### src/rtl/pipelined_barrel_shifter_if.sv
// Handshake bundle for the pipelined barrel shifter.
// The master side (issue logic / consumer) drives operands and out_ready;
// the slave side (the shifter) drives in_ready and the result.
interface pipelined_barrel_shifter_if #(
    parameter int WIDTH = 32
);
    localparam int SHAMT_W = $clog2(WIDTH);

    logic               in_valid;
    logic               in_ready;
    logic [WIDTH-1:0]   in_data;
    logic [SHAMT_W-1:0] in_shamt;
    logic [1:0]         in_op;
    logic               out_valid;
    logic               out_ready;
    logic [WIDTH-1:0]   out_data;
    logic               out_carry;
    logic               out_zero;

    modport master (
        output in_valid, in_data, in_shamt, in_op, out_ready,
        input  in_ready, out_valid, out_data, out_carry, out_zero
    );

    modport slave (
        input  in_valid, in_data, in_shamt, in_op, out_ready,
        output in_ready, out_valid, out_data, out_carry, out_zero
    );
endinterface

### src/rtl/pipelined_barrel_shifter.sv
// Pipelined barrel shifter: SLL / SRL / SRA / ROR over the full shift range.
// Mux level k shifts by 2^k when shamt[k] is set; levels run LSB-first and a
// register follows every REG_EVERY levels plus the final level, so
// LATENCY = ceil(SHAMT_W / REG_EVERY). The whole pipe stalls while the output
// holds an unaccepted result.
// Optional feature: define SHIFTER_FLAGS_EN to get out_carry / out_zero;
// otherwise both are tied to 0 and the flag logic is not built.
module pipelined_barrel_shifter #(
    parameter int WIDTH     = 32,
    parameter int REG_EVERY = 2
) (
    input  logic                       clk,
    input  logic                       rst,
    pipelined_barrel_shifter_if.slave  bus
);
    localparam int SHAMT_W = $clog2(WIDTH);
    localparam int LATENCY = (SHAMT_W + REG_EVERY - 1) / REG_EVERY;

    logic advance;

    // Inputs seen by each pipeline stage: index 0 is the bus, index s>0 is
    // the register bank that follows stage s-1.
    logic               stg_valid [LATENCY];
    logic [WIDTH-1:0]   stg_data  [LATENCY];
    logic [SHAMT_W-1:0] stg_shamt [LATENCY];
    logic [1:0]         stg_op    [LATENCY];
`ifdef SHIFTER_FLAGS_EN
    logic               stg_carry [LATENCY];
`endif

    // A held, unaccepted output freezes every stage; bubbles are not squeezed.
    assign advance      = !(bus.out_valid && !bus.out_ready);
    assign bus.in_ready = advance;

    assign stg_valid[0] = bus.in_valid;
    assign stg_data[0]  = bus.in_data;
    assign stg_shamt[0] = bus.in_shamt;
    assign stg_op[0]    = bus.in_op;
`ifdef SHIFTER_FLAGS_EN
    assign stg_carry[0] = 1'b0;
`endif

    genvar gi;

    // Mux levels. The first level of each stage reads the stage input,
    // later levels chain from the previous level's result.
    generate
        for (gi = 0; gi < SHAMT_W; gi++) begin : g_level
            localparam int S = gi / REG_EVERY;
            localparam int A = 1 << gi;

            logic [WIDTH-1:0] cur;
            logic [WIDTH-1:0] res;
`ifdef SHIFTER_FLAGS_EN
            logic             cur_carry;
            logic             res_carry;
`endif

            if (gi % REG_EVERY == 0) begin : g_head
                assign cur = stg_data[S];
`ifdef SHIFTER_FLAGS_EN
                assign cur_carry = stg_carry[S];
`endif
            end else begin : g_chain
                assign cur = g_level[gi-1].res;
`ifdef SHIFTER_FLAGS_EN
                assign cur_carry = g_level[gi-1].res_carry;
`endif
            end

            // One shift-by-2^k level. The carry is the last bit pushed out by
            // the highest active level, which equals data[WIDTH-shamt] (left)
            // or data[shamt-1] (right). For ROR, cur[A-1] is the new MSB, and
            // the last active level fixes the final MSB, so the same tap
            // yields "result MSB" with 0 left in place when shamt = 0.
            always_comb begin
                res = cur;
`ifdef SHIFTER_FLAGS_EN
                res_carry = cur_carry;
`endif
                if (stg_shamt[S][gi]) begin
                    case (stg_op[S])
                        2'b00:   res = {cur[WIDTH-1-A:0], {A{1'b0}}};
                        2'b01:   res = {{A{1'b0}}, cur[WIDTH-1:A]};
                        2'b10:   res = {{A{cur[WIDTH-1]}}, cur[WIDTH-1:A]};
                        default: res = {cur[A-1:0], cur[WIDTH-1:A]};
                    endcase
`ifdef SHIFTER_FLAGS_EN
                    res_carry = (stg_op[S] == 2'b00) ? cur[WIDTH-A] : cur[A-1];
`endif
                end
            end
        end
    endgenerate

    // Pipeline registers: one bank after each group of REG_EVERY levels.
    generate
        for (gi = 0; gi < LATENCY; gi++) begin : g_stage
            localparam int LAST = ((gi + 1) * REG_EVERY < SHAMT_W) ?
                                  ((gi + 1) * REG_EVERY - 1) : (SHAMT_W - 1);

            logic             valid_q;
            logic [WIDTH-1:0] data_q;
            logic [WIDTH-1:0] data_d;
`ifdef SHIFTER_FLAGS_EN
            logic             carry_q;
            logic             carry_d;
            assign carry_d = g_level[LAST].res_carry;
`endif
            assign data_d = g_level[LAST].res;

            // Capture this stage's shifted data and valid whenever the pipe moves.
            always_ff @(posedge clk) begin
                if (rst) begin
                    valid_q <= 1'b0;
                    data_q  <= '0;
`ifdef SHIFTER_FLAGS_EN
                    carry_q <= 1'b0;
`endif
                end else if (advance) begin
                    valid_q <= stg_valid[gi];
                    data_q  <= data_d;
`ifdef SHIFTER_FLAGS_EN
                    carry_q <= carry_d;
`endif
                end
            end

            if (gi < LATENCY - 1) begin : g_fwd
                logic [SHAMT_W-1:0] shamt_q;
                logic [1:0]         op_q;
                logic               unused_lo;

                // Shift amount and op travel alongside the data for later levels.
                always_ff @(posedge clk) begin
                    if (rst) begin
                        shamt_q <= '0;
                        op_q    <= 2'b00;
                    end else if (advance) begin
                        shamt_q <= stg_shamt[gi];
                        op_q    <= stg_op[gi];
                    end
                end

                // Bits already consumed by earlier levels are not looked at again.
                assign unused_lo = ^shamt_q[(gi+1)*REG_EVERY-1:0];

                assign stg_valid[gi+1] = valid_q;
                assign stg_data[gi+1]  = data_q;
                assign stg_shamt[gi+1] = shamt_q;
                assign stg_op[gi+1]    = op_q;
`ifdef SHIFTER_FLAGS_EN
                assign stg_carry[gi+1] = carry_q;
`endif
            end
        end
    endgenerate

    assign bus.out_valid = g_stage[LATENCY-1].valid_q;
    assign bus.out_data  = g_stage[LATENCY-1].data_q;

`ifdef SHIFTER_FLAGS_EN
    logic out_zero_q;

    // Zero flag is registered alongside the final data so it stalls with it.
    always_ff @(posedge clk) begin
        if (rst) begin
            out_zero_q <= 1'b0;
        end else if (advance) begin
            out_zero_q <= (g_level[SHAMT_W-1].res == '0);
        end
    end

    assign bus.out_carry = g_stage[LATENCY-1].carry_q;
    assign bus.out_zero  = out_zero_q;
`else
    assign bus.out_carry = 1'b0;
    assign bus.out_zero  = 1'b0;
`endif
endmodule

### src/flat_wrapper.sv
// flat-port wrapper written by rule: the top's interface ports become plain ports
module pipelined_barrel_shifter_flat 
#(
    parameter int WIDTH     = 32,
    parameter int REG_EVERY = 2
)
  (clk, rst, bus_in_valid, bus_in_data, bus_in_shamt, bus_in_op, bus_out_ready, bus_in_ready, bus_out_valid, bus_out_data, bus_out_carry, bus_out_zero);
  pipelined_barrel_shifter_if #(.WIDTH(WIDTH)) bus_i ();
  input  logic clk;
  input  logic rst;
  input wire logic [$bits(bus_i.in_valid)-1:0] bus_in_valid;
  input wire logic [$bits(bus_i.in_data)-1:0] bus_in_data;
  input wire logic [$bits(bus_i.in_shamt)-1:0] bus_in_shamt;
  input wire logic [$bits(bus_i.in_op)-1:0] bus_in_op;
  input wire logic [$bits(bus_i.out_ready)-1:0] bus_out_ready;
  output wire logic [$bits(bus_i.in_ready)-1:0] bus_in_ready;
  output wire logic [$bits(bus_i.out_valid)-1:0] bus_out_valid;
  output wire logic [$bits(bus_i.out_data)-1:0] bus_out_data;
  output wire logic [$bits(bus_i.out_carry)-1:0] bus_out_carry;
  output wire logic [$bits(bus_i.out_zero)-1:0] bus_out_zero;
  assign bus_i.in_valid = bus_in_valid;
  assign bus_i.in_data = bus_in_data;
  assign bus_i.in_shamt = bus_in_shamt;
  assign bus_i.in_op = bus_in_op;
  assign bus_i.out_ready = bus_out_ready;
  assign bus_in_ready = bus_i.in_ready;
  assign bus_out_valid = bus_i.out_valid;
  assign bus_out_data = bus_i.out_data;
  assign bus_out_carry = bus_i.out_carry;
  assign bus_out_zero = bus_i.out_zero;
  pipelined_barrel_shifter #(.WIDTH(WIDTH), .REG_EVERY(REG_EVERY)) u_core (.clk(clk), .rst(rst), .bus(bus_i));
endmodule
### config.mk
export PLATFORM = asap7
export DESIGN_NAME = pipelined_barrel_shifter_flat
export DESIGN_NICKNAME = d
export VERILOG_FILES = /design/src/rtl/pipelined_barrel_shifter_if.sv /design/src/rtl/pipelined_barrel_shifter.sv /design/src/flat_wrapper.sv
export SDC_FILE = /design/constraint.sdc
export NUM_CORES = 1
export LEC_CHECK = 0
export BUFFER_PORTS_ARGS = -buffer_cell BUFx4_ASAP7_75t_R
export CAP_MARGIN = 20
export CORE_AREA = 2.5 2.5 22.8 23
export CORNER = TC
export DETAILED_ROUTE_END_ITERATION = 8
export DIE_AREA = 0 0 25.3 25.5
export GPL_ROUTABILITY_DRIVEN = 0
export SKIP_LAST_GASP = 1
export SYNTH_ARGS = -nofsm -noshare
export SYNTH_HDL_FRONTEND = slang
export SYNTH_SLANG_ARGS = --single-unit
### constraint.sdc
# times in ps, capacitances in fF
create_clock -name clk -period 264 [get_ports clk]
set_input_delay 13.2 -clock clk [delete_from_list [all_inputs] [get_ports clk]]
set_output_delay 13.2 -clock clk [all_outputs]
set_load 2 [all_outputs]
### asap7_excerpts/config.mk
# Excerpt of asap7/config.mk
# A value set with ?= is a default, which the design's own settings replace.
export DONT_USE_CELLS          = *x1p*_ASAP7* *xp*_ASAP7*
export DONT_USE_CELLS          += SDF* ICG*
export IO_PLACER_H             ?= M4
export IO_PLACER_V             ?= M5
export PLACE_DENSITY ?= 0.60
export MIN_ROUTING_LAYER       ?= M2
export MIN_CLK_ROUTING_LAYER   ?= M4
export MAX_ROUTING_LAYER       ?= M7
### asap7_excerpts/tech.lef
# Excerpt of asap7/lef/asap7_tech_1x_201209.lef
LAYER M2
  TYPE ROUTING ;
  DIRECTION HORIZONTAL ;
  WIDTH 0.018 ;
  PITCH 0.045 0.036 ;
END M2
LAYER M3
  TYPE ROUTING ;
  DIRECTION VERTICAL ;
  PITCH 0.036 ;
  WIDTH 0.018 ;
END M3
LAYER M4
  TYPE ROUTING ;
  DIRECTION HORIZONTAL ;
  PITCH 0.048 ;
  WIDTH 0.024 ;
END M4
LAYER M5
  TYPE ROUTING ;
  DIRECTION VERTICAL ;
  PITCH 0.048 ;
  WIDTH 0.024 ;
END M5
LAYER M6
  TYPE ROUTING ;
  DIRECTION HORIZONTAL ;
  PITCH 0.064 ;
  WIDTH 0.032 ;
END M6
LAYER M7
  TYPE ROUTING ;
  DIRECTION VERTICAL ;
  PITCH 0.064 ;
  WIDTH 0.032 ;
  TYPE ROUTING ;
  DIRECTION VERTICAL ;
END M7
# Excerpt of asap7/lef/asap7sc7p5t_28_R_1x_220121a.lef
SITE asap7sc7p5t
  CLASS CORE ;
  SIZE 0.054 BY 0.270 ;
END asap7sc7p5t
### asap7_excerpts/setRC.tcl
# Excerpt of asap7/setRC.tcl
# Resistance in kohm and capacitance in fF, per um of wire. Final timing uses extracted values instead.
set_layer_rc -layer M2 -resistance 4.62311E-02 -capacitance 1.84542E-01
set_layer_rc -layer M3 -resistance 3.63251E-02 -capacitance 1.53955E-01
set_layer_rc -layer M4 -resistance 2.03083E-02 -capacitance 1.89434E-01
set_layer_rc -layer M5 -resistance 1.93005E-02 -capacitance 1.71593E-01
set_layer_rc -layer M6 -resistance 1.18619E-02 -capacitance 1.76146E-01
set_layer_rc -layer M7 -resistance 1.25311E-02 -capacitance 1.47030E-01
set_wire_rc -signal -resistance 3.23151E-02 -capacitance 1.73323E-01
set_wire_rc -clock -resistance 5.13971E-02 -capacitance 1.44549E-01
### asap7_excerpts/cells.lib
/* An excerpt, not the whole library; the values are those that the flow read. Cells: for some kinds
   of gate, the type with the most total area after synthesis (run 1). It also covers part of the
   worst setup path after layout (run 1). Some of that path's arcs have their delay table, in full.
   Of an arc's conditions, only those that set its delay on the path are kept. The other tables are
   samples, cut to their first index points. All files have the units and conditions of the first.
   Everything else is left out. */
/* asap7/lib/NLDM/asap7sc7p5t_AO_RVT_TT_nldm_211120.lib.gz */
library (asap7sc7p5t_AO_RVT_TT_nldm_211120) {
  delay_model : table_lookup;
  capacitive_load_unit (1,ff);
  leakage_power_unit : "1pW";
  time_unit : "1ps";
  voltage_unit : "1V";
  nom_temperature : 25;
  nom_voltage : 0.7;
  operating_conditions (PVT_0P7V_25C) {
    process : 1;
    temperature : 25;
    voltage : 0.7;
  }
  cell (AO21x1_ASAP7_75t_R) {
    area : 0.08748;
    leakage_power () {
      value : 121.333;
    }
    pin (Y) {
      direction : output;
      function : "(A1 * A2) + (B)";
    }
    pin (A1) {
      direction : input;
      capacitance : 0.556025;
    }
    pin (A2) {
      direction : input;
      capacitance : 0.57002;
    }
    pin (B) {
      direction : input;
      capacitance : 0.570737;
    }
  }
}
/* asap7/lib/NLDM/asap7sc7p5t_INVBUF_RVT_TT_nldm_220122.lib.gz */
library (asap7sc7p5t_INVBUF_RVT_TT_nldm_211120) {
  lu_table_template (delay_template_7x7_x1) {
    variable_1 : input_net_transition;
    variable_2 : total_output_net_capacitance;
  }
  cell (BUFx10_ASAP7_75t_R) {
    area : 0.20412;
    pin (Y) {
      direction : output;
      function : "A";
      timing () {
        related_pin : "A";
        timing_sense : positive_unate;
        timing_type : combinational;
        cell_fall (delay_template_7x7_x1) {
          index_1 ("5, 10, 20, 40, 80, 160, 320");
          index_2 ("5.76, 11.52, 23.04, 46.08, 92.16, 184.32, 368.64");
          values ( \
            "21.6777, 24.6511, 29.5356, 38.0035, 53.8344, 84.8502, 146.617", \
            "23.5471, 26.4885, 31.3623, 39.8417, 55.6574, 86.6947, 148.462", \
            "27.1776, 30.1376, 35.0221, 43.5095, 59.3371, 90.3602, 152.135", \
            "34.1834, 37.1681, 42.0433, 50.4936, 66.3514, 97.2964, 159.043", \
            "44.8089, 48.0645, 53.2207, 61.8474, 77.7196, 108.656, 170.195", \
            "59.4761, 63.0703, 68.6556, 77.7016, 93.6286, 124.613, 186.242", \
            "79.2877, 83.3689, 89.6327, 99.3516, 115.726, 146.59, 208.137" \
          );
        }
      }
    }
    pin (A) {
      direction : input;
      capacitance : 1.20694;
    }
  }
  cell (BUFx2_ASAP7_75t_R) {
    area : 0.0729;
    leakage_power () {
      value : 136.426;
    }
    pin (Y) {
      direction : output;
      function : "A";
    }
    pin (A) {
      direction : input;
      capacitance : 0.534279;
    }
  }
}
/* asap7/lib/NLDM/asap7sc7p5t_OA_RVT_TT_nldm_211120.lib.gz */
library (asap7sc7p5t_OA_RVT_TT_nldm_211120) {
  lu_table_template (delay_template_7x7_x1) {
    variable_1 : input_net_transition;
    variable_2 : total_output_net_capacitance;
  }
  cell (OA21x2_ASAP7_75t_R) {
    area : 0.10206;
    leakage_power () {
      value : 177.822;
    }
    pin (Y) {
      direction : output;
      function : "(A1 * B) + (A2 * B)";
    }
    pin (A1) {
      direction : input;
      capacitance : 0.554684;
    }
    pin (A2) {
      direction : input;
      capacitance : 0.584891;
    }
    pin (B) {
      direction : input;
      capacitance : 0.572654;
    }
  }
  cell (OA222x2_ASAP7_75t_R) {
    area : 0.17496;
    pin (Y) {
      direction : output;
      function : "(A1 * B1 * C1) + (A1 * B1 * C2) + (A1 * B2 * C1) + (A1 * B2 * C2) + (A2 * B1 * C1) + (A2 * B1 * C2) + (A2 * B2 * C1) + (A2 * B2 * C2)";
      timing () {
        related_pin : "C1";
        timing_sense : positive_unate;
        timing_type : combinational;
        when : "(A1 * A2 * !B1 * B2 * !C2)";
        cell_fall (delay_template_7x7_x1) {
          index_1 ("5, 10, 20, 40, 80, 160, 320");
          index_2 ("1.44, 2.88, 5.76, 11.52, 23.04, 46.08, 92.16");
          values ( \
            "31.565, 35.5003, 41.7975, 52.4435, 71.8551, 109.556, 184.537", \
            "33.0382, 36.9741, 43.2709, 53.9145, 73.3305, 111.033, 186.023", \
            "36.1426, 40.0739, 46.3673, 57.0131, 76.4329, 114.139, 189.133", \
            "42.9467, 46.8493, 53.1445, 63.7837, 83.2112, 120.941, 195.938", \
            "54.2434, 58.3379, 64.7687, 75.557, 95.0311, 132.717, 207.702", \
            "70.0598, 74.5098, 81.3469, 92.3659, 112.088, 149.982, 225.015", \
            "91.6097, 96.7035, 104.204, 115.803, 135.82, 173.669, 248.782" \
          );
        }
      }
    }
    pin (A1) {
      direction : input;
      capacitance : 0.589071;
    }
    pin (A2) {
      direction : input;
      capacitance : 0.54543;
    }
    pin (B1) {
      direction : input;
      capacitance : 0.544597;
    }
    pin (B2) {
      direction : input;
      capacitance : 0.498912;
    }
    pin (C1) {
      direction : input;
      capacitance : 0.548482;
    }
    pin (C2) {
      direction : input;
      capacitance : 0.515187;
    }
  }
}
/* asap7/lib/NLDM/asap7sc7p5t_SEQ_RVT_TT_nldm_220123.lib */
library (asap7sc7p5t_SEQ_RVT_TT_nldm_220123) {
  lu_table_template (delay_template_7x7) {
    variable_1 : input_net_transition;
    variable_2 : total_output_net_capacitance;
  }
  power_lut_template (passive_power_template_7x1) {
    variable_1 : input_transition_time;
  }
  cell (DFFHQNx1_ASAP7_75t_R) {
    area : 0.2916;
    leakage_power () {
      value : 229.737;
    }
    pin (QN) {
      direction : output;
      function : "IQN";
    }
    pin (CLK) {
      direction : input;
      capacitance : 0.474736;
      internal_power () {
        when : "(!D * !QN)";
        fall_power (passive_power_template_7x1) {
          index_1 ("5, 10, 20");
          values ( \
            "0.573837, 0.570405, 0.564506" \
          );
        }
      }
    }
    pin (D) {
      direction : input;
      capacitance : 0.558822;
    }
    ff (IQN,IQNN) {
      clocked_on : "CLK";
      next_state : "!D";
    }
  }
  cell (DFFHQNx2_ASAP7_75t_R) {
    area : 0.30618;
    pin (QN) {
      direction : output;
      function : "IQN";
      timing () {
        related_pin : "CLK";
        timing_sense : non_unate;
        timing_type : rising_edge;
        cell_fall (delay_template_7x7) {
          index_1 ("5, 10, 20, 40, 80, 160, 320");
          index_2 ("1.44, 2.88, 5.76, 11.52, 23.04, 46.08, 92.16");
          values ( \
            "56.9558, 62.9899, 72.3888, 86.116, 108.148, 147.468, 223.07", \
            "58.7106, 64.7409, 74.138, 87.8668, 109.908, 149.25, 224.819", \
            "62.0202, 68.0518, 77.445, 91.1746, 113.219, 152.559, 228.128", \
            "67.6857, 73.7106, 83.1076, 96.8401, 118.874, 158.205, 233.794", \
            "75.4957, 81.5261, 90.9239, 104.661, 126.75, 166.058, 241.624", \
            "85.8979, 91.923, 101.313, 115.049, 137.086, 176.45, 252.002", \
            "99.8237, 105.834, 115.222, 128.96, 151.034, 190.395, 266.077" \
          );
        }
      }
    }
    pin (CLK) {
      direction : input;
      capacitance : 0.474859;
    }
    pin (D) {
      direction : input;
      capacitance : 0.559029;
    }
    ff (IQN,IQNN) {
      clocked_on : "CLK";
      next_state : "!D";
    }
  }
}
# Use of the excerpt's cells after synthesis (run 1)
synth_cell_usage:
  columns: ["cell_type", "n", "area_um2"]
  rows:
  - ["DFFHQNx1", 107, 31.201]
  - ["OA21x2", 105, 10.716]
  - ["AO21x1", 113, 9.885]
  - ["BUFx2", 85, 6.196]
  - ["OA222x2", 9, 1.575]
  - ["other types (34)", 613, 61.965]
  - ["all cells", 1032, 121.539]

# Cell delays on the worst setup path of the routed design (run 1)
# Loads are pin plus wire capacitance. Wire resistance can move a delay away from a plain table lookup.
layout_launch:
  path_type: "register to register"
  launch_clock_arrival_ps: 71.2
layout_path_arcs:
  columns: ["cell_type", "arc", "edges", "wire_delay_in_ps", "in_slew_ps", "fanout", "load_fF", "cell_delay_ps", "out_arrival_ps"]
  rows:
  - ["DFFHQNx2", "CLK->QN", "rise->fall", 0.0, 33.7, 3, 3.53, 73.9, 145.1]
  - ["BUFx10", "A->Y", "fall->fall", 0.3, 33.3, 45, 37.32, 39.3, 184.7]
  - ["OR3x1", "B->Y", "fall->fall", 14.8, 58.7, 1, 0.46, 37.3, 236.8]
  - ["OA211x2", "B->Y", "fall->fall", 0.0, 11.6, 1, 0.64, 35.1, 271.9]
  - ["OA222x2", "C1->Y", "fall->fall", 0.0, 12.8, 1, 1.10, 32.9, 304.9]
  - ["AOI211x1", "B->Y", "fall->rise", 0.1, 12.4, 1, 0.64, 14.3, 319.4]
layout_capture:
  arrival_ps: 319.4
  required_time_ps: 318.9
  setup_slack_ps: -0.5

==> summary.md, run 1 <==
* **I/O Pins** 79
* **Hold Worst Slack** 5.23 ps
* **worst hold path class** input port to flip-flop
* **Pwr Density** 10400 nW/um^2
* **hold path depth** 3
* **fin crit share** 1.00
* **slew of the pin with the lowest slew margin** 161 ps
* **P&R area growth vs syn** 11.1%
* **async set-or-reset flop fraction in the synthesized netlist** 0
* **prevailing post-synth register cell** DFFHQNx1
* **pin count of the biggest net entering global routing** 98
* **via count of the first global-routing pass** 8758
* **worst setup skew after layout** 5.41 ps
* **Max Slew Vio Count** 0
* **depth of the worst register-to-register path** 5
* **register bit count reported by yosys** 107
* **worst setup slack before clock tree synthesis** 2.36 ps
* **drt first pass iters** 4
* **x dimension of the die** 25.3 um
* **setup repair after global routing missed its margin** true
* **nets** 1120
* **Required @ worst endpoint** 319 ps
* **total negative slack for setup checks** -0.917 ps
* **cell area reported after detailed placement** 131 sq um
* **total global routing overflow** 0
* **Placed Instances** 1208
* **CTS tree** built
* **total buffers and inverters traversed by the critical path** 1
* **number of antenna cells inserted** 0
* **cell row count** 75
* **Critical Path Fanout Max** 45
* **initial DRC count** 336
* **Inserted Clock Buffers** 9
* **residual DRC count** 0
* **Total Routing Usage GR** 0.0623
* **violations in the final reports** negative setup slack
* **PnR Total Power** 1.40 mW
* **Setup WS post-layout** -0.522 ps
* **Chip Height** 25.5 um
* **cell count after synthesis** 1032
* **buffer cell driving the clock tree root** BUFx4
* **via count** 10100
* **source-to-sink clock delay at the later pin of the worst-skew pair** 71 ps
* **Core Util, Final** 0.329
* **Vias per Instance** 8.18
* **crit-path max cell delay** 74 ps
* **top-area cell type share of the netlist area** 0.257
* **CORE AREA** 410 sq um
* **Post-Synthesis Cell Area** 122 sq um
* **Avg WL per Cell** 2.83 um
* **top cells by area, synth** DFFHQNx1 (26%), OA21x2 (8.8%), AO21x1 (8.1%), OA211x2 (6.1%), BUFx2 (5.1%)
* **WL final** 3480 um
* **maximum number of buffers from clock root to sink** 2
* **Syn Area/Cell** 0.118 sq um
* **Max stage delay cell, worst path** DFFHQNx2
* **H-Tree Depth** 3
* **top cell type by total area after synthesis** DFFHQNx1
* **wire length of the first global-routing pass** 5170 um
* **final setup fails** 3
* **Final Instance Count excl. Fillers** 1232
* **starting density of the core** 0.296
* **most common cell in the netlist** AO21x1
* **CP Data Arrival Time** 319 ps
* **Final Hold Fails** 0
* **Worst-path clk slew** 34 ps
* **type of element launching the critical path** flip-flop
* **count of buffers from port buffering** 76
* **worst slew slack as a fraction of its limit** 0.496
* **LEAKAGE** 118 nW
* **peak clock frequency supported by timing** 3780 MHz
* **Setup Crit Path Kind** flip-flop to flip-flop
* **library cells used by synthesis** 39
* **full die area** 645 sq um
* **Crit path depth** 5
* **Clock Sinks** 107
* **worst vdd ir** 3.12 mV
* **most common library cells after synthesis** AO21x1 (113), DFFHQNx1 (107), OA21x2 (105), BUFx2 (85), INVx1 (67)
* **cell breakdown of the critical path** BUFx10 > OR3x1 > OA211x2 > OA222x2 > AOI211x1
* **Worst Setup End Kind** flip-flop
* **number of violations of the max-capacitance limit** 0
* **final design area excluding fillers** 135 sq um
* **largest delay contributor family on the critical path** compound AO/OA/AOI/OAI gates
* **share of layout cells above drive strength 1** 0.440
* **total half-perimeter wirelength after legalization and detailed placement** 2620 um
* **number of synthesis warnings** 1
* **number of routed nets with antenna violations** 0
* **status** complete, but fails checks
* **sequential area share after synthesis** 0.257
* **time the worst path needs with I/O delays and setup** 265 ps
## path summary, 6_finish.rpt
path | start | endpoint | slack (ps)
max | u_core.g_stage[0].g_fwd.shamt_q[2] | u_core.g_level[4].cur[17] | -0.5
max reg2reg | u_core.g_stage[0].g_fwd.shamt_q[2] | u_core.g_level[4].cur[17] | -0.5
min | bus_in_shamt[0] | u_core.g_level[2].cur[1] | 5
min reg2reg | u_core.bus.out_data[1] | u_core.bus.out_data[1] | 57
## sequential cells by signal, indices dropped and copies added (netlist names)
name / flops
u_core.bus.out_valid: 1
u_core.g_stage.valid_q: 2
u_core.g_stage.g_fwd.shamt_q: 4
u_core.g_level.cur: 64
u_core.g_stage.g_fwd.op_q: 4
u_core.bus.out_data: 32
## worst register-to-register path, stage delays in order (launching register included)
cell      delay, ps
DFFHQNx2         74
BUFx10           40
OR3x1            52
OA211x2          35
OA222x2          33
AOI211x1         14
## metal layers
layer | GRT usage | up-vias | wire (um)
M7 | 0 | - | 0
M6 | 0 | 0 | 2
M5 | 0.0120 | 4 | 81
M4 | 0.0230 | 57 | 392
M3 | 0.112 | 667 | 1510
M2 | 0.156 | 5513 | 1490
M1 | - | 3836 | -
## final cells by class
class,instances,area [sq um]
clock buffer,12,1.63
fill,1935,275
clock inverter,4,0.875
tap,150,4.37
timing repair buffer,140,15.1
sequential,107,31.2
multi-input combinational,747,78.6
tie,2,0.0875
inverter,70,3.16
## cell families after synthesis
| group | count (synthesis) | share of synthesized area |
|---|---|---|
| other | 1 | 0.000360 |
| AOI/OAI and AO/OA | 444 | 0.423 |
| xor gates and xnor gates | 1 | 0.00132 |
| buffers and inverters | 177 | 0.0968 |
| and+or+nand+nor | 302 | 0.222 |
| DFF | 107 | 0.257 |
## repair_timing
action                                  CTS  global route
gates resized for setup                   5            13
endpoints found under the setup margin    9            23
hold endpoints to repair                  6             0
setup buffers                             1             1
hold buffers                              6             0
cloned                                    0             0
## placed cells by master, fill, tap and decap left out, types with 33 or more instances in the layout
master    count
AO21x1      113
DFFHQNx1    106
OA21x2      105
BUFx4        84
INVx1        65
OA211x2      64
AND2x2       62
OR3x1        59
NAND2x1      45
OR2x2        45
AND3x1       38
AO32x1       34
NOR2x1       33
BUFx3        33
## power by group
group / internal [mW] / leakage [nW] / switching (mW) / total, mW
registers: 0.536 / 24.2 / 0.0486 / 0.585
logic: 0.268 / 91.1 / 0.240 / 0.509
clock network: 0.130 / 2.72 / 0.176 / 0.306
total: 0.935 / 118 / 0.464 / 1.40
No activity file was read; power rests on OpenSTA's default activity.
==> inputs of run 2 (changes only) <==
--- a/config.mk
+++ b/config.mk
@@ -7,10 +7,10 @@
 export LEC_CHECK = 0
 export BUFFER_PORTS_ARGS = -buffer_cell BUFx4_ASAP7_75t_R
 export CAP_MARGIN = 20
-export CORE_AREA = 2.5 2.5 22.8 23
+export CORE_AREA = 2.5 2.5 23.9 21.9
 export CORNER = TC
 export DETAILED_ROUTE_END_ITERATION = 8
-export DIE_AREA = 0 0 25.3 25.5
+export DIE_AREA = 0 0 26.4 24.4
 export GPL_ROUTABILITY_DRIVEN = 0
 export SKIP_LAST_GASP = 1
 export SYNTH_ARGS = -nofsm -noshare
==> summary.md, run 2 (synthesis results as in run 1) <==
* **status** finished clean
* **Chip Height** 24.4 um
* **critical hold path startpoint** bus_in_shamt[4]
* **crit path from** u_core.g_stage[0].g_fwd.op_q[1]
* **Inserted Clock Buffers** 9
* **flip-flop count of the largest register, all copies and words added** 64
* **Avg WL per Cell** 2.78 um
* **RR Startpoint** u_core.g_stage[0].g_fwd.op_q[1]
* **Required @ worst endpoint** 318 ps
* **Max stage delay cell, worst path** DFFHQNx1
* **I/O Pins** 79
* **total global routing overflow** 0
* **Worst Setup End Kind** flip-flop
* **via count** 10200
* **via count of the first global-routing pass** 8650
* **worst setup skew after layout** 5.35 ps
* **Hold Worst Slack** 9.26 ps
* **total buffers and inverters traversed by the critical path** 2
* **Max Slew Vio Count** 0
* **total half-perimeter wirelength after legalization and detailed placement** 2590 um
* **Setup WS post-layout** 0.732 ps
* **pin count of the biggest net entering global routing** 56
* **number of routed nets with antenna violations** 0
* **wire length of the first global-routing pass** 5050 um
* **initial DRC count** 332
* **cell breakdown of the critical path** BUFx6f > AND2x2 > BUFx6f > OA211x2 > OR4x1 > AND4x1
* **cell repeated most along the worst path** BUFx6f
* **worst slew slack as a fraction of its limit** 0.540
* **WL final** 3420 um
* **P&R area growth vs syn** 12.2%
* **count of buffers from port buffering** 76
* **share of layout cells above drive strength 1** 0.442
* **commonest cells after routing, fill and taps aside** AO21x1 (113), DFFHQNx1 (106), OA21x2 (105), BUFx4 (76), INVx1 (67)
* **H-Tree Depth** 3
* **full die area** 644 sq um
* **worst hold path class** input port to flip-flop
* **crit-path max cell delay** 69 ps
* **Total Routing Usage GR** 0.0608
* **type of element launching the critical path** flip-flop
* **maximum number of buffers from clock root to sink** 2
* **number of antenna cells inserted** 0
* **PnR Total Power** 1.49 mW
* **Pwr Density** 10900 nW/um^2
* **number of violations of the max-capacitance limit** 0
* **largest delay contributor family on the critical path** simple AND/OR/NAND/NOR gates
* **Worst-path clk slew** 22 ps
* **Vias per Instance** 8.27
* **setup repair after global routing missed its margin** true
* **nets** 1128
* **cell row count** 71
* **Final Hold Fails** 0
* **Clock Sinks** 107
* **slew of the pin with the lowest slew margin** 147 ps
* **CTS tree** built
* **final setup fails** 0
* **commonest non-fill, non-tap cell in the layout** AO21x1
* **worst setup slack before clock tree synthesis** 6.03 ps
* **drt first pass iters** 4
* **CP Data Arrival Time** 317 ps
* **Critical Path Fanout Max** 16
* **CORE AREA** 409 sq um
* **fin crit share** 0.997
* **source-to-sink clock delay at the later pin of the worst-skew pair** 60 ps
* **fillers** 1908
* **buffer cell driving the clock tree root** BUFx8
* **starting density of the core** 0.297
* **Setup Crit Path Kind** flip-flop to flip-flop
* **LEAKAGE** 121 nW
* **residual DRC count** 0
* **time the worst path needs with I/O delays and setup** 263 ps
* **peak clock frequency supported by timing** 3800 MHz
* **x dimension of the die** 26.4 um
* **worst vdd ir** 6.24 mV
## run 2: cell types whose count changed in the layout (fill, tap and decap cells not counted), moves of 2 or more
| cell | before | now |
|---|---|---|
| INVx2 | 3 | 1 |
| BUFx8 | 0 | 9 |
| BUFx4 | 84 | 76 |
| BUFx6f | 17 | 24 |
| INVx1 | 65 | 67 |
| BUFx2 | 7 | 2 |
| BUFx3 | 33 | 41 |
| BUFx10 | 4 | 2 |
## run 2: path summary, 6_finish.rpt
path                                   endpoint  slack [ps]  cells after the start
max reg2reg           u_core.g_level[4].cur[28]         0.7                      6
min          u_core.g_stage[0].g_fwd.shamt_q[4]           9                      3
max                   u_core.g_level[4].cur[28]         0.7                      6
min reg2reg                u_core.bus.out_valid          57                      1
## run 2: per-layer routing
layer	vias up	routed length, um	GRT usage
M5	0	89	0.0118
M2	5613	1500	0.156
M3	661	1440	0.105
M4	62	397	0.0241
M6	0	0	0
M1	3852	-	-
M7	-	0	0
## run 2: area by class of cell
| cell class | instances | area, sq um | area share |
|---|---|---|---|
| multi-input cells | 747 | 78.5 | 0.576 |
| flip-flops and latches | 107 | 31.2 | 0.229 |
| repair buffers | 148 | 15.9 | 0.116 |
| well taps | 142 | 4.14 | 0.0304 |
| inverters | 70 | 3.13 | 0.0230 |
| clock buffers | 12 | 2.42 | 0.0178 |
| clock inverters | 4 | 0.919 | 0.00674 |
| tie cells | 2 | 0.0875 | 0.000642 |
## run 2: worst reg2reg max path, stage by stage, from the launching register on
cell and delay [ps]:
DFFHQNx1 69, BUFx6f 31, AND2x2 25, BUFx6f 24, OA211x2 42, OR4x1 46
AND4x1 23
## run 2: timing repair
item / 4_1_cts / 5_1_grt
endpoints found under the hold margin: 1 / 0
gates resized for setup: 1 / 5
cloned: 0 / 1
pin swaps: 0 / 4
hold buffers: 1 / 0
setup buffers: 0 / 7
setup endpoints to repair: 1 / 12
## run 2: metrics by stage
stage | std cells | area (sq um) | utilization | TNS, ps
CTS | 1225 | 135 | 0.331 | 0
finish | 1232 | 136 | 0.333 | 0
global placement | 1208 | 132 | 0.322 | 0
floorplan | 1033 | 122 | - | 0
global route | 1232 | 136 | 0.333 | -0.806
detailed placement | 1208 | 132 | 0.322 | 0
## run 2: power breakdown
part           total (mW)  leakage (nW)  switching (mW)  internal (mW)
combinational       0.509          92.7           0.238          0.271
clock               0.391          4.20           0.192          0.200
sequential          0.585          24.2          0.0476          0.538
total                1.49           121           0.478           1.01
